--- src/rtl/ama_riscv_retire_profiler.sv ---
// Retirement profiler: saturating run statistics plus an optional FWFT trace FIFO.
// Optional trace FIFO enabled by defining PROF_TRACE_FIFO_EN.
module ama_riscv_retire_profiler #(
  parameter int CNT_W      = 32,
  parameter int FIFO_DEPTH = 16
) (
  input  logic              clk,
  input  logic              rst,
  input  logic              start,
  input  logic              ret_valid,
  input  logic [31:0]       ret_inst,
  input  logic [31:0]       ret_pc,
  input  logic              ret_branch_inst,
  input  logic              ret_branch_taken,
  input  logic              ret_bp_hit,
  input  logic [31:0]       ret_dmem_addr,
  input  logic [3:0]        ret_dmem_size,
  input  logic [31:0]       csr_tohost,
  output logic              trace_valid,
  input  logic              trace_ready,
  output logic [102:0]      trace_data,
  output logic              busy,
  output logic              done,
  output logic              err,
  output logic [CNT_W-1:0]  cnt_inst,
  output logic [CNT_W-1:0]  cnt_branch,
  output logic [CNT_W-1:0]  cnt_taken,
  output logic [CNT_W-1:0]  cnt_bp_hit,
  output logic [CNT_W-1:0]  cnt_load,
  output logic [CNT_W-1:0]  cnt_store,
  output logic [CNT_W-1:0]  cnt_drop
);

  typedef enum logic [1:0] {S_IDLE, S_RUN, S_DRAIN, S_DONE} state_t;

  state_t r_state;
  state_t w_state_nxt;

  logic w_start_acc;
  logic w_capture;
  logic w_clear;
  logic w_fifo_empty;
  logic w_is_load;
  logic w_is_store;
  logic w_is_illegal;

  logic [CNT_W-1:0] r_cnt_inst, r_cnt_branch, r_cnt_taken, r_cnt_bp_hit;
  logic [CNT_W-1:0] r_cnt_load, r_cnt_store;
  logic             r_err;

  function automatic logic [CNT_W-1:0] sat_inc(input logic [CNT_W-1:0] v, input logic en);
    return (en && !(&v)) ? v + CNT_W'(1) : v;
  endfunction

  assign w_start_acc  = start && (r_state == S_IDLE || r_state == S_DONE);
  assign w_capture    = ret_valid && (r_state == S_RUN);
  assign w_clear      = rst || w_start_acc;
  assign w_is_load    = (ret_dmem_size < 4'd4);
  assign w_is_store   = (ret_dmem_size[3:2] == 2'b01);
  assign w_is_illegal = (ret_dmem_size > 4'd8);

  always_ff @(posedge clk) begin
    if (rst) r_state <= S_IDLE;
    else     r_state <= w_state_nxt;
  end

  // NOTE: every always_comb output gets a default first so no latch is inferred.
  always_comb begin
    w_state_nxt = r_state;
    busy        = 1'b0;
    done        = 1'b0;
    case (r_state)
      S_IDLE:  if (start) w_state_nxt = S_RUN;
      S_RUN: begin
        busy = 1'b1;
        if (csr_tohost != 32'd0) w_state_nxt = S_DRAIN;
      end
      S_DRAIN: begin
        busy = 1'b1;
        if (w_fifo_empty) w_state_nxt = S_DONE;
      end
      S_DONE: begin
        done = 1'b1;
        if (start) w_state_nxt = S_RUN;
      end
      default: w_state_nxt = S_IDLE;
    endcase
  end

  always_ff @(posedge clk) begin
    if (w_clear) begin
      r_cnt_inst   <= '0;
      r_cnt_branch <= '0;
      r_cnt_taken  <= '0;
      r_cnt_bp_hit <= '0;
      r_cnt_load   <= '0;
      r_cnt_store  <= '0;
      r_err        <= 1'b0;
    end else if (w_capture) begin
      r_cnt_inst   <= sat_inc(r_cnt_inst, 1'b1);
      r_cnt_branch <= sat_inc(r_cnt_branch, ret_branch_inst);
      r_cnt_taken  <= sat_inc(r_cnt_taken, ret_branch_inst && ret_branch_taken);
      r_cnt_bp_hit <= sat_inc(r_cnt_bp_hit, ret_branch_inst && ret_bp_hit);
      r_cnt_load   <= sat_inc(r_cnt_load, w_is_load);
      r_cnt_store  <= sat_inc(r_cnt_store, w_is_store);
      if (w_is_illegal) r_err <= 1'b1;
    end
  end

  assign cnt_inst   = r_cnt_inst;
  assign cnt_branch = r_cnt_branch;
  assign cnt_taken  = r_cnt_taken;
  assign cnt_bp_hit = r_cnt_bp_hit;
  assign cnt_load   = r_cnt_load;
  assign cnt_store  = r_cnt_store;
  assign err        = r_err;

`ifdef PROF_TRACE_FIFO_EN
  localparam int PTR_W = $clog2(FIFO_DEPTH);

  logic [102:0]     r_mem [FIFO_DEPTH];
  logic [PTR_W-1:0] r_wptr, r_rptr;
  logic [PTR_W:0]   r_count;
  logic [CNT_W-1:0] r_cnt_drop;
  logic [102:0]     w_record;
  logic             w_full, w_push, w_pop, w_drop;

  assign w_record = {ret_pc, ret_inst, ret_dmem_addr, ret_dmem_size,
                     ret_branch_inst, ret_branch_taken, ret_bp_hit};
  assign w_fifo_empty = (r_count == '0);
  assign w_full       = (r_count == (PTR_W+1)'(FIFO_DEPTH));
  assign w_pop        = trace_valid && trace_ready;
  // A pop frees the slot in the same cycle, so a full FIFO still accepts.
  assign w_push       = w_capture && (!w_full || w_pop);
  assign w_drop       = w_capture && w_full && !w_pop;

  always_ff @(posedge clk) begin
    if (w_clear) begin
      r_wptr     <= '0;
      r_rptr     <= '0;
      r_count    <= '0;
      r_cnt_drop <= '0;
    end else begin
      if (w_push) r_wptr <= r_wptr + PTR_W'(1);
      if (w_pop)  r_rptr <= r_rptr + PTR_W'(1);
      case ({w_push, w_pop})
        2'b10:   r_count <= r_count + (PTR_W+1)'(1);
        2'b01:   r_count <= r_count - (PTR_W+1)'(1);
        default: r_count <= r_count;
      endcase
      r_cnt_drop <= sat_inc(r_cnt_drop, w_drop);
    end
  end

  // NOTE: storage is not reset; validity comes solely from r_count.
  always_ff @(posedge clk) begin
    if (w_push) r_mem[r_wptr] <= w_record;
  end

  assign trace_valid = !w_fifo_empty;
  assign trace_data  = trace_valid ? r_mem[r_rptr] : '0;
  assign cnt_drop    = r_cnt_drop;
`else
  logic w_unused;

  assign w_unused     = ^{trace_ready, ret_inst, ret_pc, ret_dmem_addr};
  assign w_fifo_empty = 1'b1;
  assign trace_valid  = 1'b0;
  assign trace_data   = '0;
  assign cnt_drop     = '0;
`endif

endmodule
--- config.mk ---
export PLATFORM = asap7
export DESIGN_NAME = ama_riscv_retire_profiler
export DESIGN_NICKNAME = d
export VERILOG_FILES = /design/src/rtl/ama_riscv_retire_profiler.sv
export SDC_FILE = /design/constraint.sdc
export NUM_CORES = 1
export LEC_CHECK = 0
export ABC_AREA = 0
export BUFFER_PORTS_ARGS = -buffer_cell BUFx2_ASAP7_75t_R
export CORE_UTILIZATION = 51
export CORNER = BC
export DETAILED_ROUTE_END_ITERATION = 12
export PLACE_DENSITY = 0.86
export SLEW_MARGIN = 5
export SYNTH_ARGS = -nofsm -noshare
export SYNTH_HDL_FRONTEND = slang
export SYNTH_SLANG_ARGS = --single-unit
--- constraint.sdc ---
# times in ps, capacitances in fF
create_clock -name clk -period 290 [get_ports clk]
set_input_delay 58 -clock clk [delete_from_list [all_inputs] [get_ports clk]]
set_output_delay 58 -clock clk [all_outputs]
set_load 2 [all_outputs]
--- asap7_excerpts/config.mk ---
# Some lines of asap7/config.mk
# A value set with ?= is a default, which the design's own settings replace.
export DONT_USE_CELLS          = *x1p*_ASAP7* *xp*_ASAP7*
export DONT_USE_CELLS          += SDF* ICG*
export PLACE_DENSITY ?= 0.60
export MIN_ROUTING_LAYER       ?= M2
export MIN_CLK_ROUTING_LAYER   ?= M4
export MAX_ROUTING_LAYER       ?= M7
--- asap7_excerpts/tech.lef ---
# Some lines of asap7/lef/asap7_tech_1x_201209.lef
LAYER M2
  TYPE ROUTING ;
  DIRECTION HORIZONTAL ;
  WIDTH 0.018 ;
  PITCH 0.045 0.036 ;
END M2
LAYER M3
  TYPE ROUTING ;
  DIRECTION VERTICAL ;
  PITCH 0.036 ;
  WIDTH 0.018 ;
END M3
LAYER M4
  TYPE ROUTING ;
  DIRECTION HORIZONTAL ;
  PITCH 0.048 ;
  WIDTH 0.024 ;
END M4
LAYER M5
  TYPE ROUTING ;
  DIRECTION VERTICAL ;
  PITCH 0.048 ;
  WIDTH 0.024 ;
END M5
LAYER M6
  TYPE ROUTING ;
  DIRECTION HORIZONTAL ;
  PITCH 0.064 ;
  WIDTH 0.032 ;
END M6
LAYER M7
  TYPE ROUTING ;
  DIRECTION VERTICAL ;
  PITCH 0.064 ;
  WIDTH 0.032 ;
  TYPE ROUTING ;
  DIRECTION VERTICAL ;
END M7
# Some lines of asap7/lef/asap7sc7p5t_28_R_1x_220121a.lef
SITE asap7sc7p5t
  CLASS CORE ;
  SIZE 0.054 BY 0.270 ;
END asap7sc7p5t
--- asap7_excerpts/setRC.tcl ---
# Some lines of asap7/setRC.tcl
# Resistance in kohm and capacitance in fF, per um of wire. Final timing uses extracted values instead.
set_layer_rc -layer M2 -resistance 4.62311E-02 -capacitance 1.84542E-01
set_layer_rc -layer M3 -resistance 3.63251E-02 -capacitance 1.53955E-01
set_layer_rc -layer M4 -resistance 2.03083E-02 -capacitance 1.89434E-01
set_layer_rc -layer M5 -resistance 1.93005E-02 -capacitance 1.71593E-01
set_layer_rc -layer M6 -resistance 1.18619E-02 -capacitance 1.76146E-01
set_layer_rc -layer M7 -resistance 1.25311E-02 -capacitance 1.47030E-01
set_wire_rc -signal -resistance 3.23151E-02 -capacitance 1.73323E-01
set_wire_rc -clock -resistance 5.13971E-02 -capacitance 1.44549E-01
--- asap7_excerpts/cells.lib ---
/* Excerpt of the cell library that the flow read, with its values unchanged. Cells: for some kinds
   of gate, the type with the most total area after synthesis. Some cells of the worst setup path
   after layout are included. Some of that path's arcs have their delay table, with only the index
   points near the path's slews and loads. Further tables are examples, with their first few index
   points only. Units and nominal conditions, the same in each file, are given once. Other cells,
   attributes and tables are omitted. */
/* asap7/lib/NLDM/asap7sc7p5t_INVBUF_RVT_FF_nldm_220122.lib.gz */
library (asap7sc7p5t_INVBUF_RVT_FF_nldm_211120) {
  delay_model : table_lookup;
  capacitive_load_unit (1,ff);
  leakage_power_unit : "1pW";
  time_unit : "1ps";
  voltage_unit : "1V";
  nom_temperature : 0;
  nom_voltage : 0.77;
  operating_conditions (PVT_0P77V_0C) {
    process : 1;
    temperature : 0;
    voltage : 0.77;
  }
  cell (BUFx2_ASAP7_75t_R) {
    area : 0.0729;
    leakage_power () {
      value : 86.9786;
    }
    pin (Y) {
      direction : output;
      function : "A";
    }
    pin (A) {
      direction : input;
      capacitance : 0.577042;
      rise_capacitance : 0.577042;
      fall_capacitance : 0.576706;
    }
  }
  cell (INVx1_ASAP7_75t_R) {
    area : 0.04374;
    leakage_power () {
      value : 32.6162;
    }
    pin (Y) {
      direction : output;
      function : "!A";
    }
    pin (A) {
      direction : input;
      capacitance : 0.683716;
      rise_capacitance : 0.683678;
      fall_capacitance : 0.683716;
    }
  }
}
/* asap7/lib/NLDM/asap7sc7p5t_OA_RVT_FF_nldm_211120.lib.gz */
library (asap7sc7p5t_OA_RVT_FF_nldm_211120) {
  lu_table_template (delay_template_7x7_x1) {
    variable_1 : input_net_transition;
    variable_2 : total_output_net_capacitance;
  }
  cell (OA31x2_ASAP7_75t_R) {
    area : 0.2187;
    pin (Y) {
      direction : output;
      function : "(A1 * B1) + (A2 * B1) + (A3 * B1)";
      timing () {
        related_pin : "A3";
        timing_sense : positive_unate;
        timing_type : combinational;
        cell_fall (delay_template_7x7_x1) {
          index_1 ("20, 40, 80");
          index_2 ("11.52, 23.04");
          values ( \
            "34.5097, 48.1611", \
            "38.7722, 52.4516", \
            "44.1414, 58.0656" \
          );
        }
      }
    }
    pin (A1) {
      direction : input;
      capacitance : 0.976859;
      rise_capacitance : 0.958731;
      fall_capacitance : 0.976859;
    }
    pin (A2) {
      direction : input;
      capacitance : 0.981166;
      rise_capacitance : 0.965254;
      fall_capacitance : 0.981166;
    }
    pin (A3) {
      direction : input;
      capacitance : 1.15869;
      rise_capacitance : 1.15869;
      fall_capacitance : 1.1571;
    }
    pin (B1) {
      direction : input;
      capacitance : 0.556164;
      rise_capacitance : 0.556164;
      fall_capacitance : 0.54864;
    }
  }
}
/* asap7/lib/NLDM/asap7sc7p5t_SIMPLE_RVT_FF_nldm_211120.lib.gz */
library (asap7sc7p5t_SIMPLE_RVT_FF_nldm_250407) {
  lu_table_template (delay_template_7x7) {
    variable_1 : input_net_transition;
    variable_2 : total_output_net_capacitance;
  }
  cell (AND2x2_ASAP7_75t_R) {
    area : 0.08748;
    pin (Y) {
      direction : output;
      function : "(A * B)";
      timing () {
        related_pin : "B";
        timing_sense : positive_unate;
        timing_type : combinational;
        cell_rise (delay_template_7x7) {
          index_1 ("5, 10");
          index_2 ("1.44, 2.88");
          values ( \
            "14.5526, 17.064", \
            "16.0074, 18.5079" \
          );
        }
      }
    }
    pin (A) {
      direction : input;
      capacitance : 0.565527;
      rise_capacitance : 0.565527;
      fall_capacitance : 0.554236;
    }
    pin (B) {
      direction : input;
      capacitance : 0.577011;
      rise_capacitance : 0.576139;
      fall_capacitance : 0.577011;
    }
  }
  cell (OR4x1_ASAP7_75t_R) {
    area : 0.10206;
    cell_leakage_power : 68.2901;
    leakage_power () {
      value : 68.2901;
    }
    pin (Y) {
      direction : output;
      function : "(A) + (B) + (C) + (D)";
      timing () {
        related_pin : "A";
        timing_sense : positive_unate;
        timing_type : combinational;
        cell_fall (delay_template_7x7) {
          index_1 ("20, 40");
          index_2 ("1.44, 2.88, 5.76, 11.52");
          values ( \
            "28.3186, 33.0125, 40.9382, 55.0602", \
            "33.297, 38.0753, 46.0905, 60.2347" \
          );
        }
      }
    }
    pin (A) {
      direction : input;
      capacitance : 0.65693;
      rise_capacitance : 0.65693;
      fall_capacitance : 0.65538;
    }
    pin (B) {
      direction : input;
      capacitance : 0.613645;
      rise_capacitance : 0.602144;
      fall_capacitance : 0.613645;
    }
    pin (C) {
      direction : input;
      capacitance : 0.612334;
      rise_capacitance : 0.599666;
      fall_capacitance : 0.612334;
    }
    pin (D) {
      direction : input;
      capacitance : 0.630443;
      rise_capacitance : 0.61667;
      fall_capacitance : 0.630443;
    }
  }
  cell (XNOR2x2_ASAP7_75t_R) {
    area : 0.16038;
    cell_leakage_power : 154.365;
    leakage_power () {
      value : 154.365;
    }
    pin (Y) {
      direction : output;
      function : "(A * B) + (!A * !B)";
    }
    pin (A) {
      direction : input;
      capacitance : 1.08224;
      rise_capacitance : 1.07583;
      fall_capacitance : 1.08224;
    }
    pin (B) {
      direction : input;
      capacitance : 1.01434;
      rise_capacitance : 1.01434;
      fall_capacitance : 0.918217;
    }
  }
}
/* asap7/lib/NLDM/asap7sc7p5t_SEQ_RVT_FF_nldm_220123.lib */
library (asap7sc7p5t_SEQ_RVT_FF_nldm_220123) {
  lu_table_template (delay_template_7x7) {
    variable_1 : input_net_transition;
    variable_2 : total_output_net_capacitance;
  }
  power_lut_template (passive_power_template_7x1) {
    variable_1 : input_transition_time;
  }
  cell (DFFHQNx1_ASAP7_75t_R) {
    area : 0.2916;
    leakage_power () {
      value : 150.698;
    }
    pin (QN) {
      direction : output;
      function : "IQN";
      timing () {
        related_pin : "CLK";
        timing_sense : non_unate;
        timing_type : rising_edge;
        cell_fall (delay_template_7x7) {
          index_1 ("5, 10, 20");
          index_2 ("2.88, 5.76, 11.52");
          values ( \
            "41.5655, 50.4255, 65.2031", \
            "43.095, 51.954, 66.7169", \
            "45.8049, 54.6668, 69.46" \
          );
        }
      }
    }
    pin (CLK) {
      direction : input;
      capacitance : 0.52201;
      rise_capacitance : 0.517449;
      fall_capacitance : 0.52201;
      internal_power () {
        when : "(!D * !QN)";
        fall_power (passive_power_template_7x1) {
          index_1 ("5, 10, 20");
          values ( \
            "0.729938, 0.724046, 0.718802" \
          );
        }
      }
    }
    pin (D) {
      direction : input;
      capacitance : 0.62135;
      rise_capacitance : 0.62135;
      fall_capacitance : 0.619256;
    }
    ff (IQN,IQNN) {
      clocked_on : "CLK";
      next_state : "!D";
    }
  }
}
# The excerpt's cells in the synthesized netlist
synth_cells_by_type:
  columns: ["lib_cell", "n", "total_area_um2"]
  rows:
  - ["DFFHQNx1", 195, 56.862]
  - ["BUFx2", 163, 11.883]
  - ["INVx1", 214, 9.360]
  - ["OR4x1", 88, 8.981]
  - ["XNOR2x2", 55, 8.821]
  - ["AND2x2", 62, 5.424]
  - ["OA31x2", 2, 0.437]
  - ["other types (34)", 528, 55.010]
  - ["total", 1307, 156.779]

# Cell delays on the worst setup path of the routed design
# With extracted wires. A load is pins plus wire; the timer also models wire resistance, so a delay can differ from the table's value at that load.
layout_launch:
  path_kind: "reg2reg"
  launch_clk_at_ps: 63.6
layout_path_arcs:
  columns: ["lib_cell", "pins", "edge_in_out", "input_wire_delay_ps", "input_transition_ps", "output_load_fF", "cell_delay_ps"]
  rows:
  - ["DFFHQNx1", "CLK->QN", "rise->fall", 0.0, 13.1, 3.28, 45.0]
  - ["OR5x1", "C->Y", "fall->fall", 0.3, 27.3, 4.63, 46.9]
  - ["OR4x1", "A->Y", "fall->fall", 0.6, 33.1, 4.29, 40.0]
  - ["OA31x2", "A3->Y", "fall->fall", 0.5, 29.4, 18.60, 43.0]
  - ["AND5x1", "E->Y", "fall->fall", 3.3, 56.3, 2.65, 35.9]
  - ["XNOR2x2", "B->Y", "fall->rise", 0.2, 17.0, 0.71, 22.4]
  - ["AND2x2", "B->Y", "rise->rise", 0.0, 6.9, 0.72, 13.9]
layout_capture:
  t_arrival_ps: 315.7
  required_time_ps: 344.2
  path_slack_ps: 28.5

==> flow_summary_export.csv <==
group,metric,value,unit
worst_setup_path,crit_family,"simple AND/OR/NAND/NOR gates",
worst_setup_path,cp_slowest_cell,"OR5x1",
finish,final_layout_size_suffix_gt1_share,32.26,%
run,cap_violations,0,
sta,period_minus_slack,261.5,ps
worst_setup_path,cp_num_buf_inv,0,
synthesis,ys.flop_type,"DFFHQNx1",
synthesis,synth.area.top_cells,"DFFHQNx1, BUFx2, INVx1",
synthesis,synth_cell_types,41,
worst_setup_path,path_max_fanout,16,
worst_setup_path,criticalPathCategory,"reg2reg",
floorplan,start_util,51.86,%
pwr,p_per_area,11920,nW/µm²
sta,tns,0,ps
routing,vias,11702,
global_routing,grt_max_degree,75,
worst_setup_path,critPathRequiredTime,344,ps
synthesis,yosysTopAreaCellShare,36.27,%
clock_network,clk_pin_slew,13,ps
clock_network,ctsResizeCount,0,
sta,maxSlewHeadroom,60.46,%
placed_design,dpl_cell_area,172.0,µm²
synthesis,synthArstFlopShare,0,%
sta,finalMaxSlewViolations,0,
clock_network,numCtsBuffers,17,
sta,tightest_slew,126.5,ps
finish,final_design_area_no_fill,178.2,µm²
sta,setup_viol,0,
floorplan,die_h,19.53,µm
placed_design,dp_hpwl,2648,µm
routing,first_iter_violations,329,
pwr,max-vdd-ir-drop,4328,µV
worst_setup_path,crit_path_end_kind,"flop",
outcome,status,"complete, no violations",
sta,rsz0062_at_grt,"no",
clock_network,postCtsSetupBuffers,0,
routing,antenna_left,0,
sta,hold_viol,0,
finish,antenna_cells,0,
synthesis,synthesis.area,156.8,µm²
clock_network,cts_root_buf,"BUFx4",
synthesis,avgSynthCellArea,0.1200,µm²
routing,routed-wl-m4,500,µm
synthesis,yosys-top-cells-count,"INVx1, DFFHQNx1, BUFx2, AND3x1, OR3x1",
floorplan,io_pins,471,
worst_setup_path,arrival,316,ps
global_routing,grt_overflow,0,
routing,routed_wl,3358,µm
placed_design,io_buffer_count,237,
pwr,p_leak,109.6,nW
floorplan,core,302.3,µm²
synthesis,synth_seq_area_share,36.27,%
clock_network,insertion_delay,66,ps
global_routing,grt_first_pass_wirelength,5285,µm
worst_setup_path,cp_slowest_stage_delay,47,ps
clock_network,clock-sinks,195,
synthesis,synth.most_common_cell,"INVx1",
sta,finalClockSkew,5.711,ps
synthesis,yosys.area.top_type,"DFFHQNx1",
clock_network,cts_tree,"built",
synthesis,synth_seq_cells,195,
routing,drt-pass1-iter-count,6,
finish,nets,1680,
floorplan,num_rows,64,
worst_setup_path,path_cells,"OR5x1, OR4x1, OA31x2, AND5x1, XNOR2x2, AND2x2",
worst_setup_path,r2r_setup_slack,29,ps
routing,vias_per_cell,6.961,
finish,areaGrowthSynthToFinish,13.67,%
routing,drcViolationCount,0,
synthesis,syn_inst,1307,
clock_network,ctsLongestPathBuffers,2,
routing,wl_m2,1189,µm
placed_design,routabilityCongestion,0.6012,
clock_network,h-tree-depth,4,
finish,fillers,1501,
worst_setup_path,start_kind,"flop",
routing,routedWlPerCell,1.998,µm
sta,max_freq,3824,MHz
floorplan,die_area,381.5,µm²
global_routing,grt_pass1_vias,11089,
hold_path,worst_hold_path_type,"in2reg",
routing,m3WireLength,1542,µm
synthesis,yosys_warnings,1,
sta,holdWs,16.16,ps
floorplan,die_w,19.53,µm
sta,fin_crit_sh,90.17,%
global_routing,track_usage,10.41,%
[report_power, final]
part	leakage (nW)	switching, mW	total (mW)	internal [mW]
Clock	5.82	0.397	0.953	0.556
Sequential	32.2	0.00606	1.02	1.02
Combinational	71.6	0.110	0.149	0.0390
Total	110	0.512	2.12	1.61
[cell usage in the layout, fill, tap and decap left out, types with 4 or more instances in the layout]
cell type  count
BUFx2        240
AND3x1        92
OR5x1         23
AND2x2        62
BUFx10        16
AND5x1         7
AO21x1        13
OA211x2       25
OAI21x1       47
AND4x1        15
DFFHQNx1     195
AOI211x1      11
BUFx3         14
INVx5          4
TIELOx1      136
AOI21x1       13
INVx1        214
OR2x2         32
NAND2x1       46
OR4x2          6
XNOR2x2       55
OR3x1         90
OR4x1         88
OA21x2        15
NOR2x1        29
AND4x2         4
NOR3x1        23
[final timing paths]
check / to / from / depth (start not counted)
setup / recovery: cnt_load[5]$_SDFFE_PP0P_ / cnt_load[18]$_SDFFE_PP0P_ / 6
hold / removal: r_state[0]$_SDFFE_PP0P_ / rst / 3
setup reg to reg: cnt_load[5]$_SDFFE_PP0P_ / cnt_load[18]$_SDFFE_PP0P_ / 6
hold reg to reg: cnt_store[31]$_SDFFE_PP0P_ / cnt_store[31]$_SDFFE_PP0P_ / 1
[tightest hold or removal path, delay by kind of cell]
family / cells / cell delay (ps)
buffers and inverters: 2 / 26
AO/OA/AOI/OAI: 1 / 6
[per-stage QoR]
step | worst slack, ps | cells | total power [mW] | utilization [%]
6_report | 28.51 | 1681 | 2.125 | 58.95
5_1_grt | 25.25 | 1681 | 2.170 | 58.95
4_1_cts | 31.88 | 1680 | 2.134 | 58.92
3_5_place_dp | 29.51 | 1648 | 1.206 | 56.88
3_3_place_gp | 29.44 | 1648 | 1.205 | 56.88
2_1_floorplan | 53.97 | 1442 | 1.220 | -
[layer usage]
layer	part of all wire, %	track usage [%]
M2	35	22.46
M3	46	19.99
M4	15	6.015
M7	0	0
M6	0	0
M5	3.8	2.593
[registers in the layout (all words and copies together) (netlist names)]
name        flops
err             1
cnt_load       32
cnt_store      32
cnt_branch     32
cnt_inst       32
cnt_bp_hit     32
cnt_taken      32
r_state         2
[cells by family (layout without fill, tap and decap cells)]
kind of cell	Yosys count	count (layout)	synth area share (%)
xor gates and xnor gates	58	58	5.961
and+or+nand+nor	527	527	32.57
other	1	136	0.02790
AOI/OAI and AO/OA	136	136	10.69
DFF	195	195	36.27
buffers and inverters	390	501	14.49
[repair_timing]
item | CTS | global route
hold endpoints to repair | 0 | 1
hold buffers | 0 | 1
setup endpoints to repair | 0 | 0
[layout make-up]
cell class                 count  area (µm²)  share of cell area, %
multi-input combinational    721       77.16                  43.30
sequential                   195       56.86                  31.91
timing repair buffer         254       18.87                  10.59
inverter                     215       9.462                  5.310
tie                          136       5.949                  3.338
clock buffer                  27       5.642                  3.166
tap                          128       3.732                  2.094
clock inverter                 5      0.5395                 0.3027
(Power assumes the default switching activity.)
